**config.mk**
```make
export PLATFORM = asap7
export DESIGN_NAME = register_file
export DESIGN_NICKNAME = d
export VERILOG_FILES = /design/src/rtl/register_file_pkg.sv /design/src/rtl/reg_scoreboard.sv /design/src/rtl/register_file.sv
export SDC_FILE = /design/constraint.sdc
export NUM_CORES = 1
export LEC_CHECK = 0
export BUFFER_PORTS_ARGS = -buffer_cell BUFx2_ASAP7_75t_R
export CORE_MARGIN = 1
export CORE_UTILIZATION = 55
export CORNER = TC
export CTS_CLUSTER_DIAMETER = 50
export CTS_CLUSTER_SIZE = 20
export DETAILED_ROUTE_END_ITERATION = 12
export PLACE_DENSITY_LB_ADDON = 0.25
export SLEW_MARGIN = 10
export SYNTH_ARGS = -nofsm -noshare
export SYNTH_HDL_FRONTEND = slang
export SYNTH_SLANG_ARGS = --single-unit
```
**constraint.sdc**
```tcl
# times in ps, capacitances in fF
create_clock -name clk -period 400 [get_ports clk]
set_input_delay 60 -clock clk [delete_from_list [all_inputs] [get_ports clk]]
set_output_delay 60 -clock clk [all_outputs]
set_load 1 [all_outputs]
```
**src/rtl/register_file_pkg.sv**
```systemverilog
// Shared helpers for the register-file slice; nothing here depends on a particular
// block's parameters.
package register_file_pkg;

    function automatic logic addr_in_range(input int unsigned addr, input int unsigned depth);
        return addr < depth;
    endfunction

endpackage

```
**src/rtl/reg_scoreboard.sv**
```systemverilog
// Pending-write scoreboard: one bit per register, set by a producer issue and
// cleared by the matching write; two combinational lookup ports.
module reg_scoreboard
    import register_file_pkg::*;
#(
    parameter  int DEPTH  = 8,
    localparam int ADDR_W = $clog2(DEPTH)
) (
    input  logic              clk,
    input  logic              rst,
    input  logic              set_en,
    input  logic [ADDR_W-1:0] set_addr,
    input  logic              clr_en,
    input  logic [ADDR_W-1:0] clr_addr,
    input  logic [ADDR_W-1:0] a_addr,
    output logic              a_busy,
    input  logic [ADDR_W-1:0] b_addr,
    output logic              b_busy
);

    logic [DEPTH-1:0] pending;

    logic set_ok, clr_ok, a_ok, b_ok;
    assign set_ok = set_en && addr_in_range(32'(set_addr), DEPTH);
    assign clr_ok = clr_en && addr_in_range(32'(clr_addr), DEPTH);
    assign a_ok   = addr_in_range(32'(a_addr), DEPTH);
    assign b_ok   = addr_in_range(32'(b_addr), DEPTH);

    // The set is scheduled after the clear so a same-address collision leaves the bit set.
    always_ff @(posedge clk or posedge rst) begin
        if (rst) begin
            pending <= '0;
        end else begin
            if (clr_ok) pending[clr_addr] <= 1'b0;
            if (set_ok) pending[set_addr] <= 1'b1;
        end
    end

    always_comb begin
        a_busy = 1'b0;
        b_busy = 1'b0;
        if (a_ok) a_busy = pending[a_addr];
        if (b_ok) b_busy = pending[b_addr];
    end

endmodule

```
**src/rtl/register_file.sv**
```systemverilog
// DEPTH x WIDTH register file with two combinational read ports and a pending-write
// scoreboard. Define REGISTER_FILE_BYPASS_EN to forward same-cycle write data to reads.
module register_file
    import register_file_pkg::*;
#(
    parameter  int WIDTH  = 8,
    parameter  int DEPTH  = 8,
    localparam int ADDR_W = $clog2(DEPTH)
) (
    input  logic              clk,
    input  logic              rst,
    input  logic              w_en,
    input  logic [ADDR_W-1:0] w_addr,
    input  logic [WIDTH-1:0]  d_in,
    input  logic [ADDR_W-1:0] ra_addr,
    output logic [WIDTH-1:0]  ra_out,
    input  logic [ADDR_W-1:0] rb_addr,
    output logic [WIDTH-1:0]  rb_out,
    input  logic              busy_set,
    input  logic [ADDR_W-1:0] busy_addr,
    output logic              ra_busy,
    output logic              rb_busy
);

    logic [WIDTH-1:0] regs [DEPTH];
    logic             w_ok, ra_ok, rb_ok;
    logic             sb_a_busy, sb_b_busy;

    assign w_ok  = w_en && addr_in_range(32'(w_addr), DEPTH);
    assign ra_ok = addr_in_range(32'(ra_addr), DEPTH);
    assign rb_ok = addr_in_range(32'(rb_addr), DEPTH);

    always_ff @(posedge clk or posedge rst) begin
        if (rst) begin
            for (int i = 0; i < DEPTH; i++) regs[i] <= '0;
        end else if (w_ok) begin
            regs[w_addr] <= d_in;
        end
    end

    // Every write retires the pending mark of its target register.
    reg_scoreboard #(.DEPTH(DEPTH)) u_scoreboard (
        .clk      (clk),
        .rst      (rst),
        .set_en   (busy_set),
        .set_addr (busy_addr),
        .clr_en   (w_en),
        .clr_addr (w_addr),
        .a_addr   (ra_addr),
        .a_busy   (sb_a_busy),
        .b_addr   (rb_addr),
        .b_busy   (sb_b_busy)
    );

    always_comb begin
        ra_out  = '0;
        ra_busy = 1'b0;
        if (!rst && ra_ok) begin
            ra_out  = regs[ra_addr];
            ra_busy = sb_a_busy;
`ifdef REGISTER_FILE_BYPASS_EN
            if (w_en && (w_addr == ra_addr)) begin
                ra_out  = d_in;
                ra_busy = busy_set && (busy_addr == ra_addr);
            end
`endif
        end
    end

    always_comb begin
        rb_out  = '0;
        rb_busy = 1'b0;
        if (!rst && rb_ok) begin
            rb_out  = regs[rb_addr];
            rb_busy = sb_b_busy;
`ifdef REGISTER_FILE_BYPASS_EN
            if (w_en && (w_addr == rb_addr)) begin
                rb_out  = d_in;
                rb_busy = busy_set && (busy_addr == rb_addr);
            end
`endif
        end
    end

endmodule

```
==> key figures, run 1 <==
Placement
  – Final estimated routing congestion in global placement: 0.579
  – Placed inst area: 72.6 sq um
  – Detailed placement HPWL: 1.07 mm
  – Count of buffers inserted at the top-level ports: 41

Synth
  – Cell type with the highest aggregate area in the netlist: DFFASRHQNx1_ASAP7_75t_R
  – Area fraction of the dominant cell type after synthesis: 0.397
  – Total number of yosys warnings: 1
  – Gate Count Post-Synth: 494
  – Count of unique library cells instantiated by Yosys: 22
  – Mapped Area: 68.7 sq um
  – FF+latch count, synth: 72
  – Library cell with the highest instance count after synthesis: NAND2x1_ASAP7_75t_R
  – Post-synthesis average cell area: 0.139 sq um
  – Synth top area cells: DFFASRHQNx1_ASAP7_75t_R (40%), NAND2x1_ASAP7_75t_R (13%), OA21x2_ASAP7_75t_R (9.5%)
  – Sequential cell area fraction in the yosys report: 0.397
  – Async SR Flop Fraction: 1.00
  – Top flip-flop cell by instance count after synthesis: DFFASRHQNx1_ASAP7_75t_R
  – Most instantiated cells after synthesis: NAND2x1_ASAP7_75t_R (102), DFFASRHQNx1_ASAP7_75t_R (72), OA21x2_ASAP7_75t_R (64), AND2x2_ASAP7_75t_R (38)

Floorplanning
  – Area of the core: 123 sq um
  – Number of placement rows: 41
  – Horiz. Die Dim: 13.2 um
  – IO Pins: 42
  – Die extent in y: 13.2 um
  – Area enclosed by the die boundary: 174 sq um
  – Initial Utilization: 0.558

Critical path
  – Crit-path max cell delay: 51 ps
  – Arrival time worst endpoint: 275 ps
  – Setup crit start kind: input pin
  – Largest fanout on the critical path: 11
  – Crit-path slowest cell: NOR2x1_ASAP7_75t_R
  – Cells along the critical path: BUFx2 -> INVx1 -> NOR2x1 -> AO221x1 -> AOI21x1 -> BUFx2
  – Reg-to-reg setup timing slack: 260 ps
  – Critical path class: in -> out
  – Critical Path Sink Type: output pin
  – Worst path required time: 340 ps
  – Cell mode on critical path: BUFx2_ASAP7_75t_R

Power
  – Leakage power total: 47.6 nW
  – Power per standard cell area: 8540 nW/um^2
  – Maximum VDD drop: 4.62 mV

Clock network
  – Resized cells post-CTS: 0
  – Clock Tree Root: BUFx4_ASAP7_75t_R
  – Sink Count: 72
  – Clock latency on the worst-skew pair: 63 ps
  – CTS clk-pin slew, worst paths: 23 ps
  – Number of post-CTS setup repair buffers: 0
  – Number of CTS-inserted buffers: 9
  – H-tree lvl count: 3
  – TritonCTS clock tree: built
  – Maximum buffer depth of the clock tree: 2
  – CTS hold repair buffers: 0

Flow run
  – Max-capacitance violation count: 0

Route
  – Antenna violation net count after detailed routing: 0
  – 1st-pass router iterations: 4
  – Initial detailed-routing violation count: 147
  – Post-detailed-routing wire length: 1.55 mm
  – Average wire per standard cell: 2.30 um
  – Drt drc: 0
  – Vias after detailed routing: 4,994
  – Vias per inst: 7.42

STA
  – Worst-Margin Slew: 181 ps
  – Unrepaired setup endpoints after global routing: false
  – Setup Total Neg Slack: 0 ps
  – Max-slew violation count: 0
  – Period utilization: 0.837
  – Minimum period implied by the final worst setup slack: 335 ps
  – Final-report hold violation count: 0
  – Maximum clock frequency: 2990 MHz
  – Final-layout worst hold slack: 23.8 ps
  – Relative slew margins: 0.434
  – Final Skew: 0 ps
  – Count of final setup violators: 0

GRT
  – First-pass GRT wire length: 2.37 mm
  – Grt total ovfl: 0
  – GRT Util Overall: 0.109
  – Via count of the first global-routing pass: 4,299
  – Largest net degree at the start of global routing: 47

Finish
  – Number of antenna cells inserted: 0
  – Layout overhead on the synthesized area: 7.96%
  – Final nets: 611
  – Final design area excluding fillers: 74.2 sq um
  – Proportion of layout cells with a drive suffix above 1: 0.349

Status
  – Outcome: complete, no violations

Hold path
  – Path class of the lowest-slack min-delay path: in -> reg
## per-layer routing
| layer | global-route usage | routed length [um] | up-vias |
|---|---|---|---|
| M6 | 0 | 0 | 0 |
| M5 | 0.0290 | 33 | 0 |
| M4 | 0.0263 | 159 | 35 |
| M3 | 0.214 | 758 | 341 |
| M7 | 0 | 0 | - |
| M2 | 0.264 | 593 | 2814 |
| M1 | - | - | 1804 |
## power breakdown
group	total (mW)	switching, mW	internal [mW]
registers	0.292	0.0439	0.248
logic	0.205	0.0907	0.115
clock network	0.136	0.0774	0.0584
total	0.633	0.212	0.421
## cell usage in the layout, fill, tap and decap left out
cell                     instances
AOI21x1_ASAP7_75t_R             18
BUFx4_ASAP7_75t_R                9
AO32x1_ASAP7_75t_R               8
TIEHIx1_ASAP7_75t_R             72
AO21x1_ASAP7_75t_R              36
OR2x2_ASAP7_75t_R                1
OR3x1_ASAP7_75t_R                4
NAND2x1_ASAP7_75t_R            102
OA21x2_ASAP7_75t_R              64
INVx1_ASAP7_75t_R               30
AND2x2_ASAP7_75t_R              38
BUFx6f_ASAP7_75t_R               1
INVx3_ASAP7_75t_R                4
OR4x1_ASAP7_75t_R                3
BUFx2_ASAP7_75t_R               42
AO221x1_ASAP7_75t_R             18
INVx2_ASAP7_75t_R                3
DFFASRHQNx1_ASAP7_75t_R         72
OA211x2_ASAP7_75t_R             36
INVx5_ASAP7_75t_R                2
NOR2x1_ASAP7_75t_R              22
BUFx10_ASAP7_75t_R               2
BUFx3_ASAP7_75t_R                4
## worst max-delay path: cells and delay by family
| family | cells | cell delay [ps] |
|---|---|---|
| AOI/OAI and AO/OA | 2 | 62 |
| and+or+nand+nor | 1 | 51 |
| buffers and inverters | 3 | 99 |
## path summary, 6_finish.rpt
| path | from | endpoint | depth (start not counted) |
|---|---|---|---|
| min | busy_addr[2] | u_scoreboard.pending[4] | 2 |
| max in group asynchronous | rst | regs[56] | 3 |
| max reg2reg | regs[32] | regs[32] | 2 |
| min reg2reg | regs[11] | regs[11] | 2 |
| min in group asynchronous | rst | regs[26] | 2 |
| max | rb_addr[2] | rb_out[7] | 6 |
## registers in the layout, indices dropped and copies added (netlist names)
name,count
u_scoreboard.pending,8
regs,64
## cells by family (layout without fill, tap and decap cells)
group / after synthesis / in the layout / share of synthesized area
AO/OA/AOI/OAI: 180 / 180 / 0.284
AND/OR/NAND/NOR: 170 / 170 / 0.217
flip-flops: 72 / 72 / 0.397
buffers and inverters: 71 / 97 / 0.100
other: 1 / 72 / 0.000637
## final cells by class
cell class,instances,area [sq um]
clock buffers,11,1.20
clock inverters,4,0.350
fillers,667,49.0
inverters,35,1.63
multi-input cells,350,34.5
flip-flops and latches,72,27.3
well taps,82,2.39
tie cells,72,3.15
repair buffers,47,3.69
## per-stage QoR
stage	cells	power, mW	util	worst slack (ps)
after floorplan	565	0.471	-	92.2
after global placement	658	0.497	0.590	72.3
after detailed placement	658	0.500	0.590	70.7
after CTS	673	0.632	0.602	70.9
after global routing	673	0.654	0.602	58.9
final	673	0.633	0.602	65.1
No activity file was read; power rests on OpenSTA's default activity.
==> inputs of run 2 (changes only) <==
--- a/config.mk
+++ b/config.mk
@@ -5,6 +5,7 @@
 export SDC_FILE = /design/constraint.sdc
 export NUM_CORES = 1
 export LEC_CHECK = 0
+export ABC_AREA = 1
 export BUFFER_PORTS_ARGS = -buffer_cell BUFx2_ASAP7_75t_R
 export CORE_MARGIN = 1
 export CORE_UTILIZATION = 55
==> constraint.sdc (replaced) <==
# times in ps, capacitances in fF
create_clock -name clk -period 310 [get_ports clk]
set_input_delay 46.5 -clock clk [delete_from_list [all_inputs] [get_ports clk]]
set_output_delay 46.5 -clock clk [all_outputs]
set_load 1 [all_outputs]
==> key figures, run 2 <==
Status
  – Outcome: complete, no violations

Floorplanning
  – IO Pins: 42 (unchanged)
  – Horiz. Die Dim: 14.0 um (+6.5%)
  – Area of the core: 142 sq um (+16%)
  – Number of placement rows: 44 (+7.3%)
  – Initial Utilization: 0.559 (+0.00140)
  – Area enclosed by the die boundary: 197 sq um (+13%)
  – Die extent in y: 14.0 um (+6.5%)

GRT
  – Via count of the first global-routing pass: 5,061 (+18%)
  – First-pass GRT wire length: 2.67 mm (+12%)
  – Grt total ovfl: 0 (unchanged)
  – Largest net degree at the start of global routing: 31 (-34%)
  – GRT Util Overall: 0.110 (+0.00101)

STA
  – Relative slew margins: 0.707 (+0.274)
  – Period utilization: 0.925
  – Max-slew violation count: 0 (unchanged)
  – Maximum clock frequency: 3490 MHz
  – Setup Total Neg Slack: 0 ps (unchanged)
  – Count of final setup violators: 0 (unchanged)
  – Final-layout worst hold slack: 8.51 ps (-15.3 ps)
  – Unrepaired setup endpoints after global routing: false
  – Final-report hold violation count: 0 (unchanged)
  – Final Skew: 0 ps (unchanged)
  – Worst-Margin Slew: 93.7 ps (-87.5 ps)
  – Minimum period implied by the final worst setup slack: 287 ps

Route
  – Detailed-routed wire length on M4: 171 um (+7.5%)
  – Vias per inst: 6.97 (-6.0%)
  – Average wire per standard cell: 2.13 um (-7.2%)
  – Total length of routed M3 wires: 867 um (+14%)
  – 1st-pass router iterations: 3 (-1)
  – Antenna violation net count after detailed routing: 0 (unchanged)
  – Post-detailed-routing wire length: 1.65 mm (+7.1%)
  – Initial detailed-routing violation count: 97 (-34%)
  – Drt drc: 0 (unchanged)
  – Vias after detailed routing: 5,412 (+8.4%)
  – Routed length on M2: 572 um (-3.5%)

Placement
  – Count of buffers inserted at the top-level ports: 41 (unchanged)
  – Final estimated routing congestion in global placement: 0.553 (-4.5%)
  – Detailed placement HPWL: 1.21 mm (+13%)
  – Post-placement cell count: 759 (+15%)

Clock network
  – Maximum buffer depth of the clock tree: 2 (unchanged)
  – Sink Count: 72 (unchanged)
  – TritonCTS clock tree: built
  – H-tree lvl count: 3 (unchanged)
  – Clock Tree Root: BUFx4_ASAP7_75t_R
  – Number of CTS-inserted buffers: 9 (unchanged)
  – Clock latency on the worst-skew pair: 63 ps (about the same)
  – Number of post-CTS setup repair buffers: 0 (unchanged)
  – CTS clk-pin slew, worst paths: 22 ps (-2 ps)

Power
  – Maximum VDD drop: 2.12 mV (-54%)
  – Power per standard cell area: 9340 nW/um^2 (+9.4%)
  – Total design power: 0.798 mW (+26%)
  – Leakage power total: 53.4 nW (+12%)

Synth
  – Cell type with the highest aggregate area in the netlist: DFFASRHQNx1_ASAP7_75t_R
  – Post-synthesis average cell area: 0.137 sq um (-1.6%)
  – Mapped Area: 79.6 sq um (+16%)
  – Gate Count Post-Synth: 582 (+18%)
  – Area fraction of the dominant cell type after synthesis: 0.343 (-0.0546)
  – Top flip-flop cell by instance count after synthesis: DFFASRHQNx1_ASAP7_75t_R
  – Synth top area cells: DFFASRHQNx1_ASAP7_75t_R (34%), OAI21x1_ASAP7_75t_R (23%), NOR2x1_ASAP7_75t_R (9.8%)
  – Share of the synthesized area in compound gates (AO/OA/AOI/OAI): 0.299 (+0.0144)
  – Total number of yosys warnings: 1 (unchanged)
  – Area share of xor/xnor cells in the synthesized design: 0 (unchanged)
  – Sequential cell area fraction in the yosys report: 0.343 (-0.0546)
  – Most instantiated cells after synthesis: OAI21x1_ASAP7_75t_R (154), NOR2x1_ASAP7_75t_R (89), DFFASRHQNx1_ASAP7_75t_R (72), NAND2x1_ASAP7_75t_R (60), INVx1_ASAP7_75t_R (48)
  – Library cell with the highest instance count after synthesis: OAI21x1_ASAP7_75t_R
  – Post-synthesis share of cell area spent on and, or, nand and nor gates: 0.231 (+0.0139)
  – Adder-cell share of the synthesized area: 0 (unchanged)
  – Count of unique library cells instantiated by Yosys: 23 (+4.5%)
  – Combinational family with the most area after synthesis: compound AO/OA/AOI/OAI gates
  – FF+latch count, synth: 72 (unchanged)
  – Async SR Flop Fraction: 1.00 (unchanged)

Finish
  – Non-filler instance count after layout: 776 (+15%)
  – Layout overhead on the synthesized area: 7.25%
  – Most flops, register: regs
  – Fill count: 813 (+22%)
  – Proportion of layout cells with a drive suffix above 1: 0.199 (-0.149)
  – Number of antenna cells inserted: 0 (unchanged)
  – Most frequent standard cell in the layout excluding fill and tap cells: OAI21x1_ASAP7_75t_R
  – Number of flip-flops in the largest register: 64 (unchanged)
  – Commonest cells after routing, fill and taps aside: OAI21x1_ASAP7_75t_R (154), NOR2x1_ASAP7_75t_R (89), DFFASRHQNx1_ASAP7_75t_R (72), TIEHIx1_ASAP7_75t_R (72), NAND2x1_ASAP7_75t_R (60)
  – Final nets: 708 (+16%)
  – Regs by FF count: regs: 64 flops, u_scoreboard.pending: 8 flops

Hold path
  – Path class of the lowest-slack min-delay path: in -> async

Critical path
  – Worst path required time: 264 ps (-77 ps)
  – Arrival time worst endpoint: 240 ps (-35 ps)
  – Largest fanout on the critical path: 2 (-9)
  – Critical Path Sink Type: output pin
  – Path depth of the worst reg2reg path: 3 (+1)
  – Setup crit start kind: register
  – Critical path class: reg -> out
  – Reg-to-reg setup timing slack: 183 ps (-77 ps)

Flow run
  – Max-capacitance violation count: 0 (unchanged)
-- run 2: changes by cell type in the layout (fill, tap and decap cells not counted), moves of 17 or more --
| cell | previous run | this run |
|---|---|---|
| OAI21x1_ASAP7_75t_R | 0 | 154 |
| AOI21x1_ASAP7_75t_R | 18 | 0 |
| INVx1_ASAP7_75t_R | 30 | 48 |
| OA211x2_ASAP7_75t_R | 36 | 0 |
| AO21x1_ASAP7_75t_R | 36 | 19 |
| AO221x1_ASAP7_75t_R | 18 | 0 |
| OA21x2_ASAP7_75t_R | 64 | 0 |
| AOI211x1_ASAP7_75t_R | 0 | 18 |
| NOR2x1_ASAP7_75t_R | 22 | 89 |
| NAND2x1_ASAP7_75t_R | 102 | 60 |
-- run 2: kinds of logic (layout without fill, tap and decap cells) --
logic type / count (synthesis) / in the layout
flip-flops: 72 / 72
AO/OA/AOI/OAI: 198 / 198
buffers and inverters: 106 / 141
other: 1 / 72
AND/OR/NAND/NOR: 205 / 205
-- run 2: worst paths after layout --
kind                              start                      end
min in group clk           busy_addr[2]  u_scoreboard.pending[3]
hold reg to reg                regs[27]                 regs[27]
setup / recovery               regs[14]                ra_out[6]
max in group asynchronous           rst                 regs[11]
hold / removal                      rst                 regs[13]
setup reg to reg                regs[3]                  regs[3]
-- run 2: where the power goes --
part	leakage, nW	total [mW]	switching [mW]	internal, mW
clock network	1.72	0.172	0.0906	0.0813
registers	12.5	0.359	0.0520	0.307
logic	39.2	0.266	0.163	0.103
total	53.4	0.798	0.306	0.492
-- run 2: what timing repair did --
| item | in CTS | in global routing |
|---|---|---|
| hold buffers | 2 | 0 |
| hold endpoints to repair | 9 | 0 |
| resized for setup | 0 | 0 |
-- run 2: metrics by stage --
stage	cell area (sq um)	utilization	worst slack, ps
after CTS	85.4	0.600	21.9
after global routing	85.4	0.600	10.1
after floorplan	82.7	-	35.0
after global placement	83.8	0.588	44.7
after detailed placement	83.8	0.588	44.4
final	85.4	0.600	23.2
-- run 2: area by class of cell --
type                            instances  area [sq um]  area share
Clock buffer                           15          1.49      0.0174
Inverter                               59          3.08      0.0360
Multi-Input combinational cell        403          42.2       0.494
Sequential cell                        72          27.3       0.320
Tap cell                               88          2.57      0.0300
Tie cell                               72          3.15      0.0369
Timing Repair Buffer                   67          5.64      0.0661
-- run 2: worst max-delay path, cell delays in order (launching register included) --
cell and delay, ps:
DFFASRHQNx1_ASAP7_75t_R 67, INVx1_ASAP7_75t_R 25, NOR2x1_ASAP7_75t_R 16, OAI21x1_ASAP7_75t_R 18, OAI21x1_ASAP7_75t_R 16, NOR2x2_ASAP7_75t_R 13
BUFx2_ASAP7_75t_R 20
-- run 2: layer usage --
layer | part of all wire | GRT usage | vias to the layer above
M4 | 0.10 | 0.0222 | 40
M3 | 0.52 | 0.231 | 336
M6 | 0 | 0 | 0
M2 | 0.35 | 0.248 | 3028
M5 | 0.025 | 0.0301 | 0
M7 | 0 | 0 | -
M1 | - | - | 2008
